===== src/rtl/mux4_reg.sv =====
// Registered 4:1 mux with a one-cycle strobe when the accepted select changes.
// Optional parity output m_par is enabled by defining MUX4_REG_PARITY_EN.
module mux4_reg #(
  parameter int WIDTH = 1
) (
  input  logic             clk,
  input  logic             rst_n,
  input  logic             en,
  input  logic [WIDTH-1:0] in_0,
  input  logic [WIDTH-1:0] in_1,
  input  logic [WIDTH-1:0] in_2,
  input  logic [WIDTH-1:0] in_3,
  input  logic [1:0]       select,
  output logic [WIDTH-1:0] m_out,
`ifdef MUX4_REG_PARITY_EN
  output logic             sel_chg,
  output logic             m_par
`else
  output logic             sel_chg
`endif
);

  logic [WIDTH-1:0] r_out;
  logic [1:0]       r_sel_q;
  logic             r_chg;
  logic [WIDTH-1:0] w_data;
  logic             w_sel_known;

  // The default arm only matters in simulation, when select carries X/Z bits.
  always_comb begin
    w_data      = '0;
    w_sel_known = 1'b1;
    case (select)
      2'b00:   w_data = in_0;
      2'b01:   w_data = in_1;
      2'b10:   w_data = in_2;
      2'b11:   w_data = in_3;
      default: begin
        w_data      = '0;
        w_sel_known = 1'b0;
      end
    endcase
  end

  always_ff @(posedge clk) begin
    if (!rst_n) begin
      r_out   <= '0;
      r_sel_q <= 2'b00;
      r_chg   <= 1'b0;
    end else if (en) begin
      r_out <= w_data;
      if (w_sel_known) begin
        r_sel_q <= select;
        r_chg   <= (select != r_sel_q);
      end else begin
        r_chg <= 1'b0;
      end
    end else begin
      r_chg <= 1'b0;
    end
  end

  assign m_out   = r_out;
  assign sel_chg = r_chg;

`ifdef MUX4_REG_PARITY_EN
  logic r_par;

  always_ff @(posedge clk) begin
    if (!rst_n) begin
      r_par <= 1'b0;
    end else if (en) begin
      r_par <= ^w_data;
    end
  end

  assign m_par = r_par;
`endif

endmodule


===== config.mk =====
export PLATFORM = asap7
export DESIGN_NAME = mux4_reg
export DESIGN_NICKNAME = d
export VERILOG_FILES = /design/src/rtl/mux4_reg.sv
export SDC_FILE = /design/constraint.sdc
export NUM_CORES = 1
export LEC_CHECK = 0
export BUFFER_PORTS_ARGS = -buffer_cell BUFx4_ASAP7_75t_R
export CAP_MARGIN = 15
export CORE_AREA = 1.5 1.5 5.6 5.8
export CORNER = WC
export CTS_CLUSTER_SIZE = 20
export DETAILED_ROUTE_END_ITERATION = 12
export DIE_AREA = 0 0 7.1 7.3
export PLACE_DENSITY = 0.38
export SYNTH_ARGS = -nofsm -noshare
export SYNTH_HDL_FRONTEND = slang
export SYNTH_SLANG_ARGS = --single-unit
export TNS_END_PERCENT = 100

===== constraint.sdc =====
# times in ps, capacitances in fF
create_clock -name clk -period 286 [get_ports clk]
set_input_delay 0 -clock clk [delete_from_list [all_inputs] [get_ports clk]]
set_output_delay 0 -clock clk [all_outputs]
set_load 10 [all_outputs]

==> results of run 1 <==
[kinds of logic after synthesis]
group	after synthesis	synth area share (%)
buffers and inverters	10	17.2
xor gates and xnor gates	2	9.48
and+or+nand+nor	7	18.1
AOI/OAI and AO/OA	6	20.7
DFF	4	34.5
[synthesized netlist by cell type (all sizes together)]
| cell type | number |
|---|---|
| INV | 6 |
| DFFHQN | 4 |
| NOR2 | 1 |
| XNOR2 | 2 |
| AO21 | 2 |
| AND3 | 2 |
| AO222 | 1 |
| NAND2 | 2 |
| AND2 | 2 |
| BUF | 4 |
| OA211 | 3 |
[area by class of cell]
type | count | share of cell area [%]
clock buffers | 3 | 4.23
multi-input cells | 15 | 31.5
repair buffers | 10 | 19.7
inverters | 6 | 5.07
well taps | 30 | 16.9
flip-flops and latches | 4 | 22.5
[per-layer routing]
layer | wire length [um] | vias up
M1 | - | 109
M6 | 0 | 0
M3 | 24 | 19
M7 | 0 | -
M2 | 19 | 109
M5 | 8 | 0
M4 | 8 | 7
[placed cells by master (no fill, tap or decap)]
master     n
BUFx4     10
INVx1      6
DFFHQNx1   4
OA211x2    3
BUFx2      3
NAND2x1    2
XNOR2x2    2
AND2x2     2
AO21x1     2
AND3x1     2
NOR2x1     1
AO222x2    1
[critical path, stage by stage (launching register included)]
cell	delay (ps)
DFFHQNx1	82
INVx1	19
BUFx4	53
[state kept, by name, summed over array words and instances (netlist names)]
name     flops
m_out        1
r_sel_q      2
sel_chg      1
[worst paths after layout]
| path | from | to | slack, ps | cells after the start |
|---|---|---|---|---|
| setup reg to reg | r_sel_q[1] | sel_chg | 92 | 2 |
| setup / recovery | m_out | m_out | 82 | 2 |
| hold / removal | rst_n | m_out | 16 | 2 |
| hold reg to reg | m_out | m_out | 119 | 2 |
[power groups by stage]
stage	Clock (uW)	Combinational [uW]	Sequential [uW]
6_report	13.0	9.91	14.7
3_3_place_gp	0	9.97	15.0
2_1_floorplan	0	7.14	15.0
3_5_place_dp	0	10.0	15.0
4_1_cts	13.2	10.0	14.7
5_1_grt	14.3	10.4	14.8
[per-stage QoR]
stage | total power [uW] | cells | cell area, sq um | hold WS, ps
2_1_floorplan | 22.1 | 29 | 3.38 | 26.2
3_3_place_gp | 25.0 | 65 | 4.96 | 70.3
3_5_place_dp | 25.0 | 65 | 4.96 | 70.4
4_1_cts | 38.0 | 68 | 5.18 | 16.0
5_1_grt | 39.4 | 68 | 5.18 | 13.1
6_report | 37.7 | 68 | 5.18 | 16.3
==> impl_results.rst, run 1 <==
.. list-table::
   :header-rows: 1

   * - Metric
     - Value
   * - Number of DRC markers after the initial detailed-route iteration
     - 12
   * - Synth Register Bits
     - 4
   * - Mean Syn Cell Area
     - 0.117 sq um
   * - Critical Setup Path Class
     - register to output port
   * - Ratio of final minimum period to clock period
     - 71.5%
   * - Gpl congestion
     - 0.457
   * - Fmax achieved
     - 4.89 GHz
   * - Post-detailed-placement half-perimeter wirelength
     - 55.2 um
   * - Biggest area contributors in the synthesized netlist
     - DFFHQNx1 (34%), OA211x2 (10%), XNOR2x2 (9.5%), INVx1 (7.8%), AND2x2 (5.2%)
   * - Number of global-route vias before repair
     - 262
   * - Cell type with the largest total area after synthesis
     - DFFHQNx1
   * - Number of warnings issued by yosys
     - 1
   * - Min-Delay Path Class
     - input pin to register
   * - Outcome
     - completed
   * - Routed via count divided by cell count
     - 3.59
   * - Clock latency of the later-clocked register in the worst-skew pair
     - 49 ps
   * - Final max-slew violation count
     - 0
   * - Number of gates resized after CTS
     - 0
   * - Post-detailed-route wirelength per cell
     - 0.897 um
   * - Lkg Pwr
     - 0.0555 uW
   * - Number of post-CTS setup repair buffers
     - 0
   * - Cell at the root of the clock tree
     - BUFx2
   * - Overflow after GRT
     - 0
   * - VDD IR max
     - 2160 uV
   * - RSZ-0062 raised after global routing
     - false
   * - Total routed wirelength
     - 61 um
   * - Maximum number of pins on one net before global-route repair
     - 9
   * - M4 layer usage reported by global route
     - 2.60%
   * - First drt pass iteration count
     - 2
   * - Die area
     - 51.8 sq um
   * - Number of nets in the synthesized netlist
     - 38
   * - Synthesized instance count
     - 29
   * - Global-route wire length before repair
     - 100 um
   * - Maximum fanout count along the critical path
     - 2
   * - Area taken by flip-flops and latches
     - 1.17 sq um
   * - Number of levels in the clock H-tree
     - 1
   * - DRC violation count after routing
     - 0
   * - Proportion of power drawn by the clock network
     - 34.6%
   * - Total Routing Usage GR
     - 1.80%
   * - Initial core utilization
     - 20.6%
   * - Standard-cell rows
     - 15
   * - Worst Setup End Kind
     - output port
   * - Ratio of total power to cell area
     - 7280 mW/mm^2
   * - Share of the synthesized area in the top cell type
     - 34.5%
   * - Number of nets in the finished design
     - 49
   * - Total negative slack
     - 0 ps
   * - Proportion of synthesized chip area in sequential cells
     - 34.5%
   * - Total inserted antenna cells
     - 0
   * - Fin. Hold Viols
     - 0
   * - Final setup skew
     - 1.63 ps
   * - Number of CTS-inserted buffers
     - 3
   * - Hold-fix buffer count after cts
     - 0
   * - Max Cap Violations
     - 0
   * - Die width
     - 7.10 um
   * - Number of nets still failing antenna checks after routing
     - 0
   * - Sw frac
     - 25.5%
   * - Clock-pin slew on the worst setup and hold paths
     - 14 ps
   * - Setup WS post-layout
     - 81.6 ps
   * - Slew @ Worst Pin
     - 47.4 ps
   * - Placeable core region
     - 16.4 sq um
   * - Fin crit period
     - 204 ps
   * - Comb power frac
     - 26.3%
   * - Final core occ
     - 31.6%
   * - Number of sinks driven by the clock tree
     - 4
   * - Max clock buf depth
     - 2
   * - Req. time, crit path
     - 286 ps
   * - TritonCTS clock tree
     - built
   * - Layout cell share with drive strength beyond 1
     - 55.3%
   * - Post-synthesis cell type count
     - 12
   * - Net switching component of the power
     - 9.60 uW
   * - Die span in y
     - 7.30 um
   * - Cell internal power dissipation
     - 28.0 uW
   * - M2 demand-to-capacity share in global routing
     - 2.73%
   * - P&R area growth vs syn
     - 53.0%
   * - Startpoint type of the worst setup path
     - register
   * - Global routing's busiest layer
     - M2
   * - Number of setup violations in the final report
     - 0
   * - M3 GRT Util
     - 2.59%
   * - Quantity of I/O buffers inserted on ports
     - 10
   * - Fillcell total
     - 94
   * - Arrival time at the worst endpoint
     - 204 ps
   * - Mapped Area
     - 3.38 sq um
   * - Minimum setup slack after placement
     - 92.2 ps
   * - Relative contribution of sequential cells to total power
     - 39.1%
   * - Top-Level Pins
     - 11
   * - Area used by multi-input combinational logic
     - 1.63 sq um
   * - Via count
     - 244
   * - Remaining max-slew budget at the tightest pin
     - 85.2%
(Power assumes the default switching activity.)
==> inputs of run 2 (changes only) <==
--- a/config.mk
+++ b/config.mk
@@ -5,6 +5,7 @@
 export SDC_FILE = /design/constraint.sdc
 export NUM_CORES = 1
 export LEC_CHECK = 0
+export ABC_AREA = 1
 export BUFFER_PORTS_ARGS = -buffer_cell BUFx4_ASAP7_75t_R
 export CAP_MARGIN = 15
 export CORE_AREA = 1.5 1.5 5.6 5.8
==> constraint.sdc (replaced) <==
# times in ps, capacitances in fF
create_clock -name clk -period 210 [get_ports clk]
set_input_delay 0 -clock clk [delete_from_list [all_inputs] [get_ports clk]]
set_output_delay 0 -clock clk [all_outputs]
set_load 10 [all_outputs]
==> impl_results.rst, run 2 <==
.. list-table::
   :header-rows: 1

   * - Metric
     - Value
   * - Outcome
     - completed (unchanged)
   * - Area taken by flip-flops and latches
     - 1.17 sq um (unchanged)
   * - Quantity of I/O buffers inserted on ports
     - 10 (unchanged)
   * - TritonCTS clock tree
     - built (unchanged)
   * - Arrival time at the worst endpoint
     - 200 ps (was 204 ps)
   * - Most frequent cells in the layout
     - BUFx4 (10), BUFx2 (5), DFFHQNx1 (4) (was BUFx4 (10), INVx1 (6), DFFHQNx1 (4), OA211x2 (3), BUFx2 (3))
   * - Mapped Area
     - 3.40 sq um (was 3.38 sq um)
   * - Final core occ
     - 33.6% (was 31.6%)
   * - P&R area growth vs syn
     - 62.2% (was 53.0%)
   * - Number of global-route vias before repair
     - 275 (was 262)
   * - Initial core utilization
     - 20.7% (was 20.6%)
   * - M4 Wirelength
     - 7 um (was 8 um)
   * - Top-Level Pins
     - 11 (unchanged)
   * - Wire length on M3
     - 29 um (was 24 um)
   * - Die area
     - 51.8 sq um (unchanged)
   * - Register with the highest flop count
     - r_sel_q (unchanged)
   * - RSZ-0062 raised after global routing
     - false (unchanged)
   * - Cell depth of the worst min-delay path
     - 3 (was 2)
   * - Fin crit period
     - 200 ps
   * - Number of nets still failing antenna checks after routing
     - 0 (unchanged)
   * - Number of flip-flops under the largest register name
     - 2 (unchanged)
   * - Most frequent cell after synthesis
     - DFFHQNx1 (was INVx1)
   * - Req. time, crit path
     - 210 ps (was 286 ps)
   * - Crit path buf inv count
     - 2 (unchanged)
   * - Global-route wire length before repair
     - 107 um (was 100 um)
   * - Number of nets in the synthesized netlist
     - 35 (was 38)
   * - Total power draw
     - 52.9 uW (was 37.7 uW)
   * - Overflow after GRT
     - 0 (unchanged)
   * - Clock-pin slew on the worst setup and hold paths
     - 14 ps (about the same)
   * - Post-synthesis cell type count
     - 12 (unchanged)
   * - Clock latency of the later-clocked register in the worst-skew pair
     - 50 ps (was 49 ps)
   * - Number of CTS-inserted buffers
     - 3 (unchanged)
   * - Startpoint type of the worst setup path
     - register (unchanged)
   * - Number of levels in the clock H-tree
     - 1 (unchanged)
   * - Synth Register Bits
     - 4 (unchanged)
   * - Cell at the slowest stage of the critical path
     - DFFHQNx1 (unchanged)
   * - Cell breakdown of the critical path
     - INVx1 -> BUFx4 (unchanged)
   * - Total inserted antenna cells
     - 0 (unchanged)
   * - Synth cell count leaders
     - DFFHQNx1 (4), AOI21x1 (3), INVx1 (3), NAND2x1 (3), NOR2x1 (3) (was INVx1 (6), DFFHQNx1 (4), OA211x2 (3))
   * - Number of sinks driven by the clock tree
     - 4 (unchanged)
   * - Routed via count divided by cell count
     - 3.71 (was 3.59)
   * - Routed length on M2
     - 20 um (was 19 um)
   * - Post-detailed-route wirelength per cell
     - 0.929 um (was 0.897 um)
   * - Maximum fanout count along the critical path
     - 2 (unchanged)
   * - Slew @ Worst Pin
     - 47.4 ps (about the same)
   * - Fin. Hold Viols
     - 0 (unchanged)
   * - Total routed wirelength
     - 65 um (was 61 um)
   * - Most frequent standard cell in the layout excluding fill and tap cells
     - BUFx4 (unchanged)
   * - Remaining max-slew budget at the tightest pin
     - 85.2% (about the same)
   * - Number of nets in the finished design
     - 51 (was 49)
   * - Layout cell share with drive strength beyond 1
     - 50.0% (was 55.3%)
   * - FF-to-FF path depth
     - 2 (unchanged)
   * - Die width
     - 7.10 um (unchanged)
   * - Final max-slew violation count
     - 0 (unchanged)
   * - Standard-cell rows
     - 15 (unchanged)
   * - Share of the synthesized area in the top cell type
     - 34.3% (was 34.5%)
   * - DRC violation count after routing
     - 0 (unchanged)
   * - Number of setup violations in the final report
     - 0 (unchanged)
   * - First drt pass iteration count
     - 2 (unchanged)
   * - Fmax achieved
     - 5.00 GHz
   * - Via count
     - 260 (was 244)
   * - Synthesized instance count
     - 26 (was 29)
   * - Number of warnings issued by yosys
     - 1 (unchanged)
   * - Min-Delay Path Class
     - input pin to register (unchanged)
   * - Total Routing Usage GR
     - 1.94% (was 1.80%)
   * - VDD IR max
     - 1910 uV (was 2160 uV)
   * - Cell at the root of the clock tree
     - BUFx2 (unchanged)
   * - Count of cell instances traversed by the critical path
     - 2 (unchanged)
   * - Final setup skew
     - 1.60 ps (was 1.63 ps)
   * - Mean Syn Cell Area
     - 0.131 sq um (was 0.117 sq um)
   * - Lkg Pwr
     - 0.0557 uW (was 0.0555 uW)
   * - Top_reg_cell synth
     - DFFHQNx1 (unchanged)
   * - Max clock buf depth
     - 2 (unchanged)
   * - Worst hold slack after final layout
     - 3.02 ps (was 16.3 ps)
   * - Max Cap Violations
     - 0 (unchanged)
   * - Critical Setup Path Class
     - register to output port (unchanged)
   * - Category of cells accounting for the largest share of critical-path delay
     - flip-flops (unchanged)
   * - Proportion of synthesized chip area in sequential cells
     - 34.3% (was 34.5%)
   * - Total negative slack
     - 0 ps (unchanged)
   * - Fillcell total
     - 78 (was 94)
   * - Post-detailed-placement half-perimeter wirelength
     - 57.1 um (was 55.2 um)
   * - Gpl congestion
     - 0.457 (unchanged)
   * - Biggest area contributors in the synthesized netlist
     - DFFHQNx1 (34%), AOI21x1 (10%), XOR2x2 (9.4%), NAND2x1 (7.7%), NOR2x1 (7.7%) (was DFFHQNx1 (34%), OA211x2 (10%), XNOR2x2 (9.5%), INVx1 (7.8%), AND2x2 (5.2%))
   * - Number of DRC markers after the initial detailed-route iteration
     - 1 (was 12)
   * - Worst stage delay on the critical path
     - 78 ps (was 82 ps)
   * - Ratio of total power to cell area
     - 9600 mW/mm^2 (was 7280 mW/mm^2)
   * - Cell type with the largest total area after synthesis
     - DFFHQNx1 (unchanged)
   * - Async set or reset register ratio after synthesis
     - 0% (unchanged)
   * - Worst Setup End Kind
     - output port (unchanged)
   * - Maximum number of pins on one net before global-route repair
     - 6 (was 9)
   * - Die span in y
     - 7.30 um (unchanged)
   * - Area used by multi-input combinational logic
     - 1.78 sq um (was 1.63 sq um)
   * - Placeable core region
     - 16.4 sq um (unchanged)
   * - Ratio of final minimum period to clock period
     - 95.3%
==> run 2: cell types whose count changed after synthesis, moves of 2 or more <==
cell | previous run | this run
INVx1 | 6 | 3
BUFx2 | 2 | 0
BUFx3 | 2 | 0
INVx4 | 0 | 2
AND3x1 | 2 | 0
XNOR2x2 | 2 | 0
AND2x2 | 2 | 0
XOR2x2 | 0 | 2
NOR2x1 | 1 | 3
OA211x2 | 3 | 1
AOI21x1 | 0 | 3
==> run 2: worst min-delay path: stages <==
cell     delay (ps)
BUFx2            19
BUFx4            36
AOI21x1          15
==> run 2: layout make-up <==
cell class	count	share of cell area, %
multi-input cells	16	32.3
flip-flops and latches	4	21.2
repair buffers	12	21.2
well taps	30	15.9
inverters	5	5.56
clock buffers	3	3.97
==> run 2: per-layer routing <==
metal | part of all wire (%) | vias up | track usage (%)
M7 | 0 | - | 0
M6 | 0 | 0 | 0
M5 | 11 | 0 | 1.44
M4 | 11 | 12 | 2.60
M3 | 45 | 16 | 3.34
M2 | 31 | 122 | 2.45
M1 | - | 110 | -
==> run 2: what timing repair did <==
action	in CTS	in global routing
gates resized for setup	0	0
hold buffers	2	0
hold endpoints to repair	3	0
setup buffers	0	0
endpoints found under the setup margin	0	0
==> run 2: cell families after synthesis <==
| kind of cell | share of synthesized area (%) |
|---|---|
| and+or+nand+nor | 15.5 |
| DFF | 34.3 |
| xor gates and xnor gates | 9.44 |
| buffers and inverters | 13.3 |
| AOI/OAI and AO/OA | 27.5 |
==> run 2: final timing paths <==
check,startpoint,end,slack (ps)
setup reg to reg,r_sel_q[1],sel_chg,32
hold reg to reg,m_out,m_out,99
hold / removal,en,m_out,3
setup / recovery,m_out,m_out,10
==> run 2: where the power goes <==
group / internal, uW / switching (uW) / leakage, uW
registers: 19.3 / 0.674 / 0.0114
logic: 7.49 / 7.55 / 0.0415
clock network: 11.2 / 6.66 / 0.00283
total: 38.0 / 14.9 / 0.0557
==> run 2: stage by stage <==
step                      std cells  area [sq um]  setup WS (ps)
final                            70          5.51           9.91
after global placement           65          5.15           31.7
after floorplan                  26          3.40           14.3
after global routing             70          5.51           1.98
after CTS                        70          5.51           7.44
after detailed placement         65          5.15           29.0
==> inputs of run 3 (changes only) <==
--- a/config.mk
+++ b/config.mk
@@ -5,7 +5,6 @@
 export SDC_FILE = /design/constraint.sdc
 export NUM_CORES = 1
 export LEC_CHECK = 0
-export ABC_AREA = 1
 export BUFFER_PORTS_ARGS = -buffer_cell BUFx4_ASAP7_75t_R
 export CAP_MARGIN = 15
 export CORE_AREA = 1.5 1.5 5.6 5.8
==> impl_results.rst, run 3 (same netlist as run 1, synthesis figures left out) <==
.. list-table::
   :header-rows: 1

   * - Metric
     - Value
   * - Arrival time at the worst endpoint
     - 199 ps (was 200 ps)
   * - DRC violation count after routing
     - 0 (unchanged)
   * - Quantity of I/O buffers inserted on ports
     - 10 (unchanged)
   * - M3 GRT Util
     - 2.77% (was 3.34%)
   * - VDD IR max
     - 2080 uV (was 1910 uV)
   * - Die area
     - 51.8 sq um (unchanged)
   * - Placed Instances
     - 65 (unchanged)
   * - TritonCTS clock tree
     - built (unchanged)
   * - Routed length on M2
     - 19 um (was 20 um)
   * - Final core occ
     - 31.6% (was 33.6%)
   * - Cell at the slowest stage of the critical path
     - DFFHQNx1 (unchanged)
   * - Remaining max-slew budget at the tightest pin
     - 85.2% (about the same)
   * - Maximum number of pins on one net before global-route repair
     - 9 (was 6)
   * - Fin. Hold Viols
     - 0 (unchanged)
   * - Overflow after GRT
     - 0 (unchanged)
   * - Top-Level Pins
     - 11 (unchanged)
   * - First drt pass iteration count
     - 2 (unchanged)
   * - M4 layer usage reported by global route
     - 2.60% (unchanged)
   * - Category of cells accounting for the largest share of critical-path delay
     - flip-flops (unchanged)
   * - Register with the highest flop count
     - r_sel_q (unchanged)
   * - Number of levels in the clock H-tree
     - 1 (unchanged)
   * - Placeable core region
     - 16.4 sq um (unchanged)
   * - Lkg Pwr
     - 0.0557 uW (about the same)
   * - Total inserted antenna cells
     - 0 (unchanged)
   * - M4 Wirelength
     - 8 um (was 7 um)
   * - Total Routing Usage GR
     - 1.85% (was 1.94%)
   * - Wire length on M3
     - 27 um (was 29 um)
   * - Outcome
     - completed (unchanged)
   * - Number of CTS-inserted buffers
     - 3 (unchanged)
   * - Startpoint type of the worst setup path
     - register (unchanged)
   * - Most frequent cells in the layout
     - BUFx4 (9), INVx1 (6), DFFHQNx1 (4), OA211x2 (3), BUFx2 (3) (was BUFx4 (10), BUFx2 (5), DFFHQNx1 (4))
   * - Layout cell share with drive strength beyond 1
     - 55.3% (was 50.0%)
   * - Maximum fanout count along the critical path
     - 2 (unchanged)
   * - Final max-slew violation count
     - 0 (unchanged)
   * - P&R area growth vs syn
     - 53.4% (was 62.2%)
   * - Routed via count divided by cell count
     - 3.84 (was 3.71)
   * - Clock-pin slew on the worst setup and hold paths
     - 14 ps (about the same)
   * - Number of global-route vias before repair
     - 266 (was 275)
   * - RSZ-0062 raised after global routing
     - false (unchanged)
   * - Min-Delay Path Class
     - input pin to register (unchanged)
   * - Total routed wirelength
     - 64 um (was 65 um)
   * - Die width
     - 7.10 um (unchanged)
   * - Worst Setup End Kind
     - output port (unchanged)
   * - Via count
     - 261 (was 260)
   * - Max Cap Violations
     - 0 (unchanged)
   * - Clock latency of the later-clocked register in the worst-skew pair
     - 50 ps (about the same)
   * - Global-route wire length before repair
     - 105 um (was 107 um)
   * - Number of sinks driven by the clock tree
     - 4 (unchanged)
   * - Number of setup violations in the final report
     - 0 (unchanged)
   * - Fin crit period
     - 199 ps (was 200 ps)
   * - Post-detailed-placement half-perimeter wirelength
     - 54.2 um (was 57.1 um)
   * - Gpl congestion
     - 0.457 (unchanged)
   * - Number of nets still failing antenna checks after routing
     - 0 (unchanged)
   * - Initial core utilization
     - 20.6% (was 20.7%)
   * - Crit path buf inv count
     - 2 (unchanged)
   * - Cell at the root of the clock tree
     - BUFx2 (unchanged)
   * - Slew @ Worst Pin
     - 47.4 ps (about the same)
   * - Post-detailed-route wirelength per cell
     - 0.941 um (was 0.929 um)
   * - Minimum setup slack after placement
     - 16.1 ps (was 29.0 ps)
   * - Number of DRC markers after the initial detailed-route iteration
     - 4 (was 1)
   * - Global routing's busiest layer
     - M3 (unchanged)
   * - Number of nets in the finished design
     - 49 (was 51)
   * - Post-route non-filler standard cell count
     - 68 (was 70)
   * - Final instance area
     - 5.19 sq um (was 5.51 sq um)
   * - Ratio of final minimum period to clock period
     - 94.9% (was 95.3%)
   * - Total negative slack
     - 0 ps (unchanged)
   * - Most frequent standard cell in the layout excluding fill and tap cells
     - BUFx4 (unchanged)
   * - M2 demand-to-capacity share in global routing
     - 2.59% (was 2.45%)
   * - Post-place instance area
     - 4.96 sq um (was 5.15 sq um)
   * - Fmax achieved
     - 5.02 GHz (was 5.00 GHz)
   * - Setup WS post-layout
     - 10.7 ps (was 9.91 ps)
   * - Req. time, crit path
     - 210 ps (about the same)
   * - Critical Setup Path Class
     - register to output port (unchanged)
   * - Cell breakdown of the critical path
     - INVx1 -> BUFx4f (was INVx1 -> BUFx4)
   * - Ratio of total power to cell area
     - 9920 mW/mm^2 (was 9600 mW/mm^2)
   * - Max clock buf depth
     - 2 (unchanged)
   * - Worst stage delay on the critical path
     - 83 ps (was 78 ps)
   * - Number of flip-flops under the largest register name
     - 2 (unchanged)
   * - Standard-cell rows
     - 15 (unchanged)
   * - Die span in y
     - 7.30 um (unchanged)
   * - Final setup skew
     - 1.60 ps (about the same)
## run 3: worst paths after layout
check	from	end	slack, ps	cells past startpoint
worst max-delay path	m_out	m_out	11	2
worst max register to register	r_sel_q[1]	sel_chg	15	2
worst min-delay path	rst_n	m_out	16	2
worst min register to register	m_out	m_out	120	2
## run 3: power breakdown
part / switching [uW] / total, uW / leakage, uW / internal, uW
Sequential: 0.668 / 20.1 / 0.0112 / 19.4
Combinational: 5.93 / 13.6 / 0.0417 / 7.61
Clock: 6.71 / 17.9 / 0.00283 / 11.2
## run 3: layer usage
metal | part of all wire [%] | vias to the layer above
M4 | 13 | 9
M3 | 42 | 18
M5 | 13 | 0
M6 | 0 | 0
M2 | 30 | 125
M7 | 0 | -
M1 | - | 109
## run 3: final cells by class
class,instances,area (sq um)
Timing Repair Buffer,10,1.04
Clock buffer,3,0.219
Fill cell,85,11.2
Multi-Input combinational cell,15,1.63
Inverter,6,0.262
Sequential cell,4,1.17
Tap cell,30,0.875
## run 3: per-stage QoR
stage | total power (uW) | hold WS (ps)
6_report | 51.5 | 16.1
3_5_place_dp | 34.0 | 70.3
5_1_grt | 53.4 | 13.5
2_1_floorplan | 30.1 | 26.2
3_3_place_gp | 34.0 | 70.4
4_1_cts | 52.0 | 14.6
## run 3: repair_timing
action	4_1_cts	5_1_grt
endpoints found under the setup margin	0	1
setup buffers	0	0
gates resized for setup	0	1
hold buffers	0	0
## run 3: worst reg2reg max path: stages (launching register included)
cell and delay, ps:
DFFHQNx1 81, XNOR2x2 59, OA211x2 48
